### config.mk
export PLATFORM = ihp-sg13g2
export DESIGN_NAME = stack_lifo
export DESIGN_NICKNAME = d
export VERILOG_FILES = /design/src/rtl/stack_lifo.sv
export SDC_FILE = /design/constraint.sdc
export NUM_CORES = 1
export LEC_CHECK = 0
export BUFFER_PORTS_ARGS = -buffer_cell sg13g2_buf_2
export CAP_MARGIN = 10
export CORE_MARGIN = 25
export CORE_UTILIZATION = 59
export DETAILED_ROUTE_END_ITERATION = 16
export PLACE_DENSITY = 0.81
export SETUP_SLACK_MARGIN = 0.5
export SYNTH_ARGS = -nofsm -noshare
export SYNTH_HDL_FRONTEND = slang
export SYNTH_SLANG_ARGS = --single-unit
### constraint.sdc
create_clock -name i_Clk -period 1.3 [get_ports i_Clk]
set_input_delay 0.39 -clock i_Clk [delete_from_list [all_inputs] [get_ports i_Clk]]
set_output_delay 0.39 -clock i_Clk [all_outputs]
set_load 0.05 [all_outputs]
### src/rtl/stack_lifo.sv
// stack_lifo
//   LIFO stack for the UAZ 8-bit datapath. Holds return addresses and saved
//   register values. The most recently popped word is held in a register
//   that feeds the register-input multiplexer.
//
// Ports
//   i_Clk               system clock, rising edge
//   i_Reset             synchronous active-high reset
//   i_Push / i_Pop      operation requests for this cycle
//   i_Dato              word to push
//   o_Senal_a_stack     registered last popped word
//   o_Valido            one-cycle pulse when o_Senal_a_stack was just loaded
//   o_Cuenta            occupied entries, 0..DEPTH
//   o_Vacio / o_Lleno   empty / full, decoded from the count
//   o_Desbordamiento    sticky: push attempted while full
//   o_Subdesbordamiento sticky: pop attempted while empty
//
// DEPTH must be a power of two and at least 2. PTR_W is derived.
module stack_lifo #(
  parameter int DATA_WIDTH = 8,
  parameter int DEPTH      = 8,
  parameter int PTR_W      = $clog2(DEPTH)
) (
  input  logic                  i_Clk,
  input  logic                  i_Reset,
  input  logic                  i_Push,
  input  logic                  i_Pop,
  input  logic [DATA_WIDTH-1:0] i_Dato,
  output logic [DATA_WIDTH-1:0] o_Senal_a_stack,
  output logic                  o_Valido,
  output logic [PTR_W:0]        o_Cuenta,
  output logic                  o_Vacio,
  output logic                  o_Lleno,
  output logic                  o_Desbordamiento,
  output logic                  o_Subdesbordamiento
);

  localparam logic [PTR_W:0] CNT_FULL = (PTR_W+1)'(DEPTH);

  // Per-cycle action, resolved from the request pair and occupancy.
  localparam logic [2:0] OP_IDLE      = 3'd0;
  localparam logic [2:0] OP_PUSH      = 3'd1;
  localparam logic [2:0] OP_PUSH_FULL = 3'd2;
  localparam logic [2:0] OP_POP       = 3'd3;
  localparam logic [2:0] OP_POP_EMPTY = 3'd4;
  localparam logic [2:0] OP_REPLACE   = 3'd5;
  localparam logic [2:0] OP_PASS      = 3'd6;

  logic [DATA_WIDTH-1:0] mem [DEPTH];
  logic [PTR_W:0]        cnt;
  logic [PTR_W-1:0]      wr_idx;
  logic [PTR_W-1:0]      top_idx;
  logic                  empty;
  logic                  full;
  logic [2:0]            op;

  assign empty = (cnt == '0);
  assign full  = (cnt == CNT_FULL);

  // When full, cnt's low bits are zero, so cnt-1 in PTR_W bits lands on
  // DEPTH-1 as required; wr_idx is never used while full.
  assign wr_idx  = cnt[PTR_W-1:0];
  assign top_idx = cnt[PTR_W-1:0] - 1'b1;

  always_comb begin
    op = OP_IDLE;
    case ({i_Push, i_Pop})
      2'b10:   op = full  ? OP_PUSH_FULL : OP_PUSH;
      2'b01:   op = empty ? OP_POP_EMPTY : OP_POP;
      2'b11:   op = empty ? OP_PASS      : OP_REPLACE;
      default: op = OP_IDLE;
    endcase
  end

  // Storage is deliberately not reset; reset only empties the stack by count.
  always_ff @(posedge i_Clk) begin
    if (!i_Reset) begin
      if (op == OP_PUSH)
        mem[wr_idx] <= i_Dato;
      else if (op == OP_REPLACE)
        mem[top_idx] <= i_Dato;
    end
  end

  always_ff @(posedge i_Clk) begin
    if (i_Reset) begin
      cnt                 <= '0;
      o_Senal_a_stack     <= '0;
      o_Valido            <= 1'b0;
      o_Desbordamiento    <= 1'b0;
      o_Subdesbordamiento <= 1'b0;
    end else begin
      o_Valido <= 1'b0;
      case (op)
        OP_PUSH: begin
          cnt <= cnt + 1'b1;
        end
        OP_PUSH_FULL: begin
          o_Desbordamiento <= 1'b1;
        end
        OP_POP: begin
          o_Senal_a_stack <= mem[top_idx];
          o_Valido        <= 1'b1;
          cnt             <= cnt - 1'b1;
        end
        OP_POP_EMPTY: begin
          o_Subdesbordamiento <= 1'b1;
        end
        OP_REPLACE: begin
          // Old top goes out while the new word overwrites it in place.
          o_Senal_a_stack <= mem[top_idx];
          o_Valido        <= 1'b1;
        end
        OP_PASS: begin
          o_Senal_a_stack <= i_Dato;
          o_Valido        <= 1'b1;
        end
        default: begin
        end
      endcase
    end
  end

  assign o_Cuenta = cnt;
  assign o_Vacio  = empty;
  assign o_Lleno  = full;

endmodule

==> reports/results.tsv, run 1 <==
metric	value	unit
rows	28	
fmax_achieved	0.6646	GHz
clockRootBuffer	buf_4	
yosys.area.top_type	dfrbpq_1	
die_outline_area	25620	um2
ys_seq_elements	79	
syn-instance-count	337	
yosysSeqAreaShare	54.14	%
drt_wl_total	23.57	mm
drtPass1Iterations	5	
cts_clock_pin_slew_for_the_worst_setup_and_hold_paths	0.04	ns
cts.htree.levels	4	
gp_congestion	0.5087	
synthDominantCellAreaShare	54.14	%
share_of_cells_above_drive_strength_1	28.88	%
gr_overflow_total	0	
finalWorstPathRequiredPeriod	1.505	ns
vias_per_cell	7.310	
finalHoldViolCount	0	
start_util	61.72	%
post_syn_area	7149	um2
worstMarginPinSlew	0.2431	ns
power_density	639.7	nW/um2
grt_pass1_wl	28.40	mm
drc	0	
pre_cts_slack	0.03502	ns
numCtsBuffers	17	
cp.required	1.52	ns
critical_path.reg2reg.endpoint	o_Senal_a_stack[5]$_SDFFE_PP0P_	
synth_ff_type	dfrbpq_1	
cts_sinks	79	
stdcell_count	561	
track_usage	10.01	%
timing.critical_path.fanout_max	8	
critical_path.startpoint_type	register	
areaGrowthSynthToFinish	45.36	%
boundaryPins	29	
worstSetupPathType	register to register	
critical_path_arrival	1.72	ns
yosysUniqueCellTypes	34	
vias	4101	
crit_path_top_delay_cell	or4_1	
bufs_on_longest_clock_path	2	
die_width	160.1	um
rr_startpoint	o_Cuenta[0]$_SDFFE_PP0P_	
synth_area_per_cell	21.21	um2
drtIter0Drc	626	
slowest_delay	0.28	ns
layout.filler_cells	236	
final_antenna_net_count	0	
clock_tree_from_tritoncts	done	
vertical_die_dimension	160.1	um
placed_cells_incl_taps	470	
critical_path_buf_inv_count	3	
grt_antenna_before_repair	0	
multi_input_area	3074	um2
worst_skew_pair.late_latency	0.34	ns
count_of_final_max_slew_check_failures	0	
critPathCaptureType	register	
synth_area_leaders	dfrbpq_1 (54%), mux2_1 (19%), o21ai_1 (3.9%), nor2_1 (2.3%), a21oi_1 (2.2%)	
critPathTopFamily	simple AND/OR/NAND/NOR gates	
yosysMostFrequentCell	dfrbpq_1	
hold_path.class	input port to register	
run_status	complete, but fails checks	
setup.reg_to_reg.worst_slack	-0.20	ns
worst_ir_drop_vdd	8.034	mV
floorplan_core_area	11580	um2
final_critical_path_setup_slack	-0.2048	ns
skew	0.008148	ns
timing.hold.worst_path_depth	2	
rsz0062_at_grt	yes	
timing.slew.headroom	90.30	%
ys_warn_count	1	
cap_viol_max_count	0	
period_share	115.8	%
dpl_wire_length	9.498	mm
worst-r2r-cell-count	8	
violations	max-fanout violations, negative setup slack	
grt_start_max_net_pins	17	
number_of_buffers_added_on_ports	28	
num-nets-final	560	
count_of_inserted_antenna_diode_cells	0	
power.static_leakage	205.3	nW
setup_viol	48	
crit_path_cell_trace	or4_1, buf_1, buf_2, nand2_2, buf_4, nand3_1, a21oi_1, a21o_1	
grt_pass1_vias	3720	
worstHoldEndpoint	mem[6][3]$_DFFE_PP_	
tap-cell-count	0	
synth.cells.most_frequent	dfrbpq_1 (79), mux2_1 (74), o21ai_1 (31)	
drv_fanout	1	
hold_path_startpoint	i_Dato[3]	
seq_area	3897	um2
post_drt_wl_per_cell	42.02	um
## registers in the layout (all words and copies together) (netlist names)
signal	cells
o_Cuenta	4
o_Senal_a_stack	8
o_Desbordamiento	1
mem	64
o_Subdesbordamiento	1
o_Valido	1
## worst max path at each step
stage,startpoint,end,slack [ns],depth (start not counted)
finish,o_Cuenta[0]$_SDFFE_PP0P_,o_Senal_a_stack[5]$_SDFFE_PP0P_,-0.20,8
floorplan,o_Cuenta[2]$_SDFFE_PP0P_,mem[7][3]$_DFFE_PP_,-0.20,5
global route,o_Cuenta[0]$_SDFFE_PP0P_,o_Senal_a_stack[5]$_SDFFE_PP0P_,-0.22,8
global placement,i_Pop,o_Senal_a_stack[0]$_SDFFE_PP0P_,0.06,7
CTS,o_Cuenta[0]$_SDFFE_PP0P_,o_Lleno,-0.03,3
detailed placement,i_Pop,o_Cuenta[1]$_SDFFE_PP0P_,0.04,6
## layout by cell type, fill, tap and decap left out, types with 13 or more instances in the layout
master	netlist	final
mux2_1	74	74
buf_1	5	65
dfrbpq_2	0	15
buf_2	11	24
tiehi	1	79
buf_16	1	13
o21ai_1	31	31
buf_8	1	57
nor2_2	3	16
dfrbpq_1	79	64
## stage by stage
| step | hold WS [ns] | cell area (um2) | total power, mW | utilization [%] | setup TNS, ns |
|---|---|---|---|---|---|
| global placement | 0.2698 | 8187 | 4.447 | 70.68 | 0 |
| detailed placement | 0.2689 | 8187 | 4.467 | 70.68 | 0 |
| global route | 0.2589 | 10390 | 6.803 | 89.71 | -4.128 |
| finish | 0.2797 | 10390 | 6.647 | 89.71 | -1.928 |
| CTS | 0.2723 | 9890 | 6.345 | 85.39 | -0.06027 |
| floorplan | 0.2968 | 7842 | 4.319 | - | -1.605 |
## power by group
part           switching [mW]  internal (mW)  total [mW]
combinational           0.477          0.477       0.954
sequential              0.144           3.72        3.87
clock                   0.775           1.05        1.83
## worst reg2reg max path, stage by stage (launching register included)
cell	delay, ns
dfrbpq_2	0.22
or4_1	0.29
buf_1	0.11
buf_2	0.09
nand2_2	0.05
buf_4	0.13
nand3_1	0.18
a21oi_1	0.19
a21o_1	0.13
## cells by family (layout without fill, tap and decap cells)
| logic type | after synthesis | in the layout | share of synthesized area (%) |
|---|---|---|---|
| compound gates | 70 | 70 | 9.995 |
| buf+inv | 34 | 180 | 4.772 |
| mux | 78 | 78 | 20.91 |
| flops | 79 | 79 | 54.14 |
| xor+xnor | 1 | 1 | 0.2031 |
| simple gates | 74 | 74 | 9.874 |
| other cells | 1 | 79 | 0.1015 |
## cell type report
class,instances,share of cell area (%)
clock inverter,1,0.05238
clock buffer,31,4.749
multi-input combinational,223,29.58
tie,79,5.518
sequential,79,37.51
timing repair buffer,136,21.62
inverter,12,0.9778
## per-layer routing
| layer | vias up | GRT usage [%] | part of all wire, % | wire, um |
|---|---|---|---|---|
| Metal1 | 1645 | - | - | - |
| Metal2 | 1988 | 26.16 | 45 | 10570 |
| Metal3 | 455 | 13.70 | 37 | 8689 |
| Metal4 | 13 | 1.850 | 18 | 4224 |
| Metal5 | - | 0 | 0.37 | 88 |
## what timing repair did
action | 4_1_cts | 5_1_grt
hold buffers | 0 | 0
setup buffers | 33 | 26
endpoints found under the setup margin | 94 | 96
gates resized for setup | 128 | 38
pin swaps | 36 | 22
No activity file was read; power rests on OpenSTA's default activity.
==> inputs of run 2 (changes only) <==
--- a/config.mk
+++ b/config.mk
@@ -5,6 +5,7 @@
 export SDC_FILE = /design/constraint.sdc
 export NUM_CORES = 1
 export LEC_CHECK = 0
+export ABC_AREA = 1
 export BUFFER_PORTS_ARGS = -buffer_cell sg13g2_buf_2
 export CAP_MARGIN = 10
 export CORE_MARGIN = 25
==> reports/results.tsv, run 2 <==
metric	value	unit	change
cts.htree.levels	4		unchanged
ys_warn_count	1		unchanged
yosys.area.top_type	dfrbpq_1		unchanged
boundaryPins	29		unchanged
post_drt_wl_per_cell	38.75	um	was 42.02 um
drtIter0Drc	886		was 626
most-common-layout-cells	o21ai_1 (101), buf_1 (81), tiehi (79), dfrbpq_1 (64), buf_8 (59)		was tiehi (79), mux2_1 (74), buf_1 (65), dfrbpq_1 (64), buf_8 (57)
final_antenna_net_count	0		unchanged
yosysSeqAreaShare	57.05	%	was 54.14%
die_outline_area	24720	um2	was 25620 um2
timing.slew.headroom	88.93	%	was 90.30%
worstSetupPathType	register to register		unchanged
bufs_on_longest_clock_path	2		unchanged
period_share	130.0	%	was 115.8%
globalRoutemetal2Util	29.73	%	was 26.16%
gr_overflow_total	0		unchanged
fin_area	10150	um2	was 10390 um2
registers.top_by_ff_count	mem		unchanged
seq_area	3897	um2	unchanged
clock_tree_from_tritoncts	done		unchanged
grt.metal4_usage	2.414	%	was 1.850%
rsz0062_at_grt	yes		unchanged
violations	max-fanout violations, negative setup slack		unchanged
drtPass1Iterations	5		unchanged
gr-max-usage-layer	Metal2		unchanged
ctsHoldBuffers	0		unchanged
ys_seq_elements	79		unchanged
number_of_buffers_added_on_ports	28		unchanged
fmax_achieved	0.5919	GHz	was 0.6646 GHz
track_usage	11.50	%	was 10.01%
dpl_wire_length	10.47	mm	was 9.498 mm
synth_ff_type	dfrbpq_1		unchanged
synth_area_leaders	dfrbpq_1 (57%), o21ai_1 (14%), nand2_1 (8.6%), a22oi_1 (3.8%), a21oi_1 (2.3%)		was dfrbpq_1 (54%), mux2_1 (19%), o21ai_1 (3.9%), nor2_1 (2.3%), a21oi_1 (2.2%)
drc	0		unchanged
rows	27		was 28
mostFrequentLayoutCell	o21ai_1		was tiehi
finalWorstPathRequiredPeriod	1.689	ns	was 1.505 ns
slowest_delay	0.20	ns	was 0.28 ns
critPathTopFamily	simple AND/OR/NAND/NOR gates		unchanged
numCtsBuffers	17		unchanged
critical_path.startpoint_type	register		unchanged
hold_path.class	register to register		was input port to register
worstMarginPinSlew	0.2775	ns	was 0.2431 ns
grt_pass1_vias	4130		was 3720
finalHoldViolCount	0		unchanged
placed_cells_incl_taps	564		was 470
setup_viol	80		was 48
layout.filler_cells	176		was 236
placedInstanceArea	8061	um2	was 8187 um2
power.static_leakage	175.3	nW	was 205.3 nW
grt_antenna_before_repair	0		unchanged
multi_input_area	2756	um2	was 3074 um2
cp.required	1.50	ns	was 1.52 ns
stdcell_count	656		was 561
cap_viol_max_count	0		unchanged
cts_sinks	79		unchanged
floorplan_core_area	10880	um2	was 11580 um2
final_critical_path_setup_slack	-0.3894	ns	was -0.2048 ns
largest_register_ffs	64		unchanged
drv_fanout	1		unchanged
num-nets-final	655		was 560
run_status	complete, but fails checks		unchanged
hold-worst-slack	0.3046	ns	was 0.2797 ns
worst_ir_drop_vdd	10.01	mV	was 8.034 mV
synthDominantCellAreaShare	57.05	%	was 54.14%
count_of_final_max_slew_check_failures	0		unchanged
cts_clock_pin_slew_for_the_worst_setup_and_hold_paths	0.04	ns	about the same
post_syn_area	6784	um2	was 7149 um2
critical_path_arrival	1.88	ns	was 1.72 ns
critPathCaptureType	register		unchanged
timing.critical_path.fanout_max	8		unchanged
syn-instance-count	410		was 337
grt_pass1_wl	31.05	mm	was 28.40 mm
synth_area_per_cell	16.55	um2	was 21.21 um2
tap-cell-count	0		unchanged
count_of_inserted_antenna_diode_cells	0		unchanged
globalRoutemetal3Util	15.72	%	was 13.70%
areaGrowthSynthToFinish	49.64	%	was 45.36%
crit_path_top_delay_cell	dfrbpq_2		was or4_1
yosysMostFrequentCell	o21ai_1		was dfrbpq_1
skew	0.008370	ns	was 0.008148 ns
drt_wl_total	25.42	mm	was 23.57 mm
vertical_die_dimension	157.2	um	was 160.1 um
yosysUniqueCellTypes	25		was 34
gp_congestion	0.5524		was 0.5087
vias_per_cell	7.412		was 7.310
vias	4862		was 4101
power_density	882.8	nW/um2	was 639.7 nW/um2
die_width	157.2	um	was 160.1 um
start_util	62.38	%	was 61.72%
clockRootBuffer	buf_4		unchanged
grt_start_max_net_pins	17		unchanged
crit_path_cell_trace	nor2_2, nand3_1, buf_2, inv_4, nor2_2, buf_1, a22oi_1, inv_2, nor2_2, nand2_2, buf_8, o21ai_1		was or4_1, buf_1, buf_2, nand2_2, buf_4, nand3_1, a21oi_1, a21o_1
synth.cells.most_frequent	o21ai_1 (101), nand2_1 (80), dfrbpq_1 (79)		was dfrbpq_1 (79), mux2_1 (74), o21ai_1 (31)
share_of_cells_above_drive_strength_1	29.88	%	was 28.88%
critical_path_buf_inv_count	5		was 3
worst_skew_pair.late_latency	0.35	ns	was 0.34 ns
crit_top_cell	nor2_2		
run 2: cell count changes in the layout (fill, tap and decap cells not counted), sizes merged, moves of 6 or more:
cell and delta:
inv +13, o21ai +70, nor4 -6, nand3 +11, buf +19, nand2 +76
nor2 -8, mux2 -74, a22oi +14
run 2: stage by stage:
step / setup slack, ns / power [mW] / TNS, ns / util, %
after floorplan: -0.2250 / 5.509 / -14.40 / -
final: -0.3894 / 8.962 / -22.06 / 93.34
after CTS: -0.1045 / 8.094 / -3.080 / 88.15
after global placement: -0.2546 / 5.890 / -13.11 / 74.12
after detailed placement: -0.3259 / 5.971 / -17.35 / 74.12
after global routing: -0.4560 / 9.140 / -27.01 / 93.34
run 2: final timing paths:
| path | start | endpoint | slack (ns) | cells after the start |
|---|---|---|---|---|
| worst min-delay path | mem[4][3]$_DFFE_PP_ | mem[4][3]$_DFFE_PP_ | 0.30 | 2 |
| worst max-delay path | o_Cuenta[0]$_SDFFE_PP0P_ | mem[2][0]$_DFFE_PP_ | -0.39 | 12 |
| worst max register to register | o_Cuenta[0]$_SDFFE_PP0P_ | mem[2][0]$_DFFE_PP_ | -0.39 | 12 |
| worst min register to register | mem[4][3]$_DFFE_PP_ | mem[4][3]$_DFFE_PP_ | 0.30 | 2 |
run 2: layout make-up:
| cell class | instances | share of cell area, % |
|---|---|---|
| clock buffers | 31 | 4.861 |
| multi-input cells | 286 | 27.15 |
| repair buffers | 155 | 22.29 |
| clock inverters | 1 | 0.05362 |
| flip-flops and latches | 79 | 38.39 |
| inverters | 25 | 1.609 |
| tie cells | 79 | 5.648 |
run 2: metal layers:
metal / vias to the layer above / routed length (um) / part of all wire (%)
Metal2: 2256 / 10140 / 40
Metal3: 683 / 9710 / 38
Metal1: 1885 / - / -
Metal5: - / 168 / 0.66
Metal4: 38 / 5403 / 21
run 2: repair_timing:
action                                 4_1_cts  5_1_grt
pin swaps                                   29       28
setup buffers                               37       23
setup endpoints to repair                   96       96
endpoints found under the hold margin        0        0
gates resized for setup                    128       56
run 2: worst min-delay path, stage by stage, from the launching register on:
cell and delay [ns]:
dfrbpq_1 0.19, nand2_1 0.04, o21ai_1 0.04
run 2: cell families after synthesis:
family / synth area share [%]
compound gates: 21.12
simple gates: 15.84
flops: 57.05
buf+inv: 5.029
xor+xnor: 0.8560
other cells: 0.1070
run 2: power by group:
part,internal [mW],switching (mW)
Sequential,4.37,0.441
Clock,1.05,0.804
Combinational,0.974,1.32
Total,6.39,2.57
==> inputs of run 3 (changes only) <==
--- a/config.mk
+++ b/config.mk
@@ -8,6 +8,7 @@
 export ABC_AREA = 1
 export BUFFER_PORTS_ARGS = -buffer_cell sg13g2_buf_2
 export CAP_MARGIN = 10
+export CORE_ASPECT_RATIO = 1.1
 export CORE_MARGIN = 25
 export CORE_UTILIZATION = 59
 export DETAILED_ROUTE_END_ITERATION = 16
==> reports/results.tsv, run 3 (synthesis results as in run 2) <==
metric	value	unit	change
vias	4879		was 4862
share_of_cells_above_drive_strength_1	27.19	%	was 29.88%
power_density	878.5	nW/um2	was 882.8 nW/um2
count_of_final_max_slew_check_failures	0		unchanged
grt_pass1_wl	28.97	mm	was 31.05 mm
num-nets-final	662		was 655
fin_area	10150	um2	about the same
worst_ir_drop_vdd	9.591	mV	was 10.01 mV
registers.top_by_ff_count	mem		unchanged
slowest_delay	0.23	ns	was 0.20 ns
drtPass1Iterations	5		unchanged
grt_pass1_vias	3954		was 4130
final_core_util	90.96	%	was 93.34%
metal3_wirelength	9.475	mm	was 9.710 mm
rsz0062_at_grt	yes		unchanged
critical_path.startpoint_type	register		unchanged
hold-worst-slack	0.2933	ns	was 0.3046 ns
areaGrowthSynthToFinish	49.56	%	was 49.64%
floorplan_core_area	11150	um2	was 10880 um2
final_critical_path_setup_slack	-0.4761	ns	was -0.3894 ns
die_width	152.2	um	was 157.2 um
bufs_on_longest_clock_path	2		unchanged
rows	29		was 27
skew	0.007211	ns	was 0.008370 ns
dpl_wire_length	10.69	mm	was 10.47 mm
timing.slew.headroom	89.76	%	was 88.93%
drtIter0Drc	805		was 886
critPathTopFamily	simple AND/OR/NAND/NOR gates		unchanged
placedInstanceArea	8121	um2	was 8061 um2
mostFrequentLayoutCell	o21ai_1		unchanged
final_antenna_net_count	0		unchanged
track_usage	10.66	%	was 11.50%
setup_viol	79		was 80
drv_fanout	1		unchanged
finalWorstPathRequiredPeriod	1.776	ns	was 1.689 ns
clock_tree_from_tritoncts	done		unchanged
worstSetupPathType	register to register		unchanged
grt_start_max_net_pins	17		unchanged
worstMarginPinSlew	0.2567	ns	was 0.2775 ns
period_share	136.6	%	was 130.0%
power.static_leakage	188.1	nW	was 175.3 nW
crit_top_cell	nor2_2		unchanged
critical_path_buf_inv_count	3		was 5
vias_per_cell	7.370		was 7.412
gp_congestion	0.5500		was 0.5524
violations	max-fanout violations, negative setup slack		unchanged
post_drt_wl_per_cell	39.65	um	was 38.75 um
crit_path_top_delay_cell	nand3_1		was dfrbpq_2
boundaryPins	29		unchanged
cap_viol_max_count	0		unchanged
hold_path.class	register to register		unchanged
critPathCaptureType	register		unchanged
clockRootBuffer	buf_4		unchanged
numCtsBuffers	17		unchanged
run_status	complete, but fails checks		unchanged
worst_skew_pair.late_latency	0.34	ns	was 0.35 ns
number_of_buffers_added_on_ports	28		unchanged
cp.required	1.48	ns	was 1.50 ns
vertical_die_dimension	162.5	um	was 157.2 um
timing.critical_path.fanout_max	5		was 8
largest_register_ffs	64		unchanged
count_of_inserted_antenna_diode_cells	0		unchanged
grt_antenna_before_repair	0		unchanged
drt_wl_total	26.25	mm	was 25.42 mm
detail_route.wirelength.metal2	10.83	mm	was 10.14 mm
finalHoldViolCount	0		unchanged
die_outline_area	24730	um2	was 24720 um2
drc	0		unchanged
tap-cell-count	0		unchanged
crit_path_cell_trace	nor2_2, nand3_1, inv_4, nor2_2, nand2_2, xnor2_1, inv_2, nor2_2, nand2_2, buf_8, o21ai_1		was nor2_2, nand3_1, buf_2, inv_4, nor2_2, buf_1, a22oi_1, inv_2, nor2_2, nand2_2, buf_8, o21ai_1
gr_overflow_total	0		unchanged
most-common-layout-cells	o21ai_1 (101), buf_1 (85), tiehi (79), buf_8 (65), dfrbpq_1 (65)		was o21ai_1 (101), buf_1 (81), tiehi (79), dfrbpq_1 (64), buf_8 (59)
cts.htree.levels	4		unchanged
cts_sinks	79		unchanged
dr_wl_metal4	5.726	mm	was 5.403 mm
critical_path_arrival	1.95	ns	was 1.88 ns
start_util	60.82	%	was 62.38%
fmax_achieved	0.5630	GHz	was 0.5919 GHz
cts_clock_pin_slew_for_the_worst_setup_and_hold_paths	0.04	ns	about the same
==> run 3: cell types whose count changed in the layout (fill, tap and decap cells not counted), sizes merged <==
| cell | delta |
|---|---|
| buf | +6 |
==> run 3: cell type report <==
type / count / area, um2
Fill cell: 225 / 1009
Multi-Input combinational cell: 286 / 2696
Tie cell: 79 / 573.4
Inverter: 25 / 177.8
Timing Repair Buffer: 162 / 2312
Clock inverter: 1 / 5.443
Sequential cell: 79 / 3896
Clock buffer: 30 / 486.3
==> run 3: timing repair <==
item,CTS,global route
setup buffers,31,33
hold buffers,0,0
pin swaps,22,29
resized for setup,103,63
setup endpoints to repair,95,96
==> run 3: path summary, 6_finish.rpt <==
check | slack [ns] | startpoint | depth (start not counted) | end
max reg2reg | -0.48 | o_Cuenta[0]$_SDFFE_PP0P_ | 11 | mem[0][3]$_DFFE_PP_
max | -0.48 | o_Cuenta[0]$_SDFFE_PP0P_ | 11 | mem[0][3]$_DFFE_PP_
min reg2reg | 0.29 | mem[4][0]$_DFFE_PP_ | 2 | mem[4][0]$_DFFE_PP_
min | 0.29 | mem[4][0]$_DFFE_PP_ | 2 | mem[4][0]$_DFFE_PP_
==> run 3: worst min-delay path, stage by stage, from the launching register on <==
cell      delay [ns]
dfrbpq_1        0.18
nand2_1         0.04
o21ai_1         0.04
==> run 3: power breakdown <==
group | switching, mW | internal [mW]
sequential | 0.402 | 4.37
clock | 0.789 | 1.04
combinational | 1.35 | 0.960
==> run 3: per-stage QoR <==
stage | cells | total power [mW] | setup TNS (ns) | worst slack (ns)
2_1_floorplan | 488 | 5.509 | -14.40 | -0.2250
5_1_grt | 662 | 9.103 | -29.39 | -0.4849
6_report | 662 | 8.914 | -26.60 | -0.4761
4_1_cts | 629 | 8.041 | -1.392 | -0.05670
3_5_place_dp | 567 | 6.013 | -15.34 | -0.2869
3_3_place_gp | 567 | 5.920 | -11.63 | -0.2117
==> run 3: routing by layer <==
metal | part of all wire (%) | vias up | global-route usage (%)
Metal1 | - | 1890 | -
Metal2 | 41 | 2274 | 28.15
Metal3 | 36 | 677 | 13.91
Metal4 | 22 | 38 | 2.759
Metal5 | 0.83 | - | 0
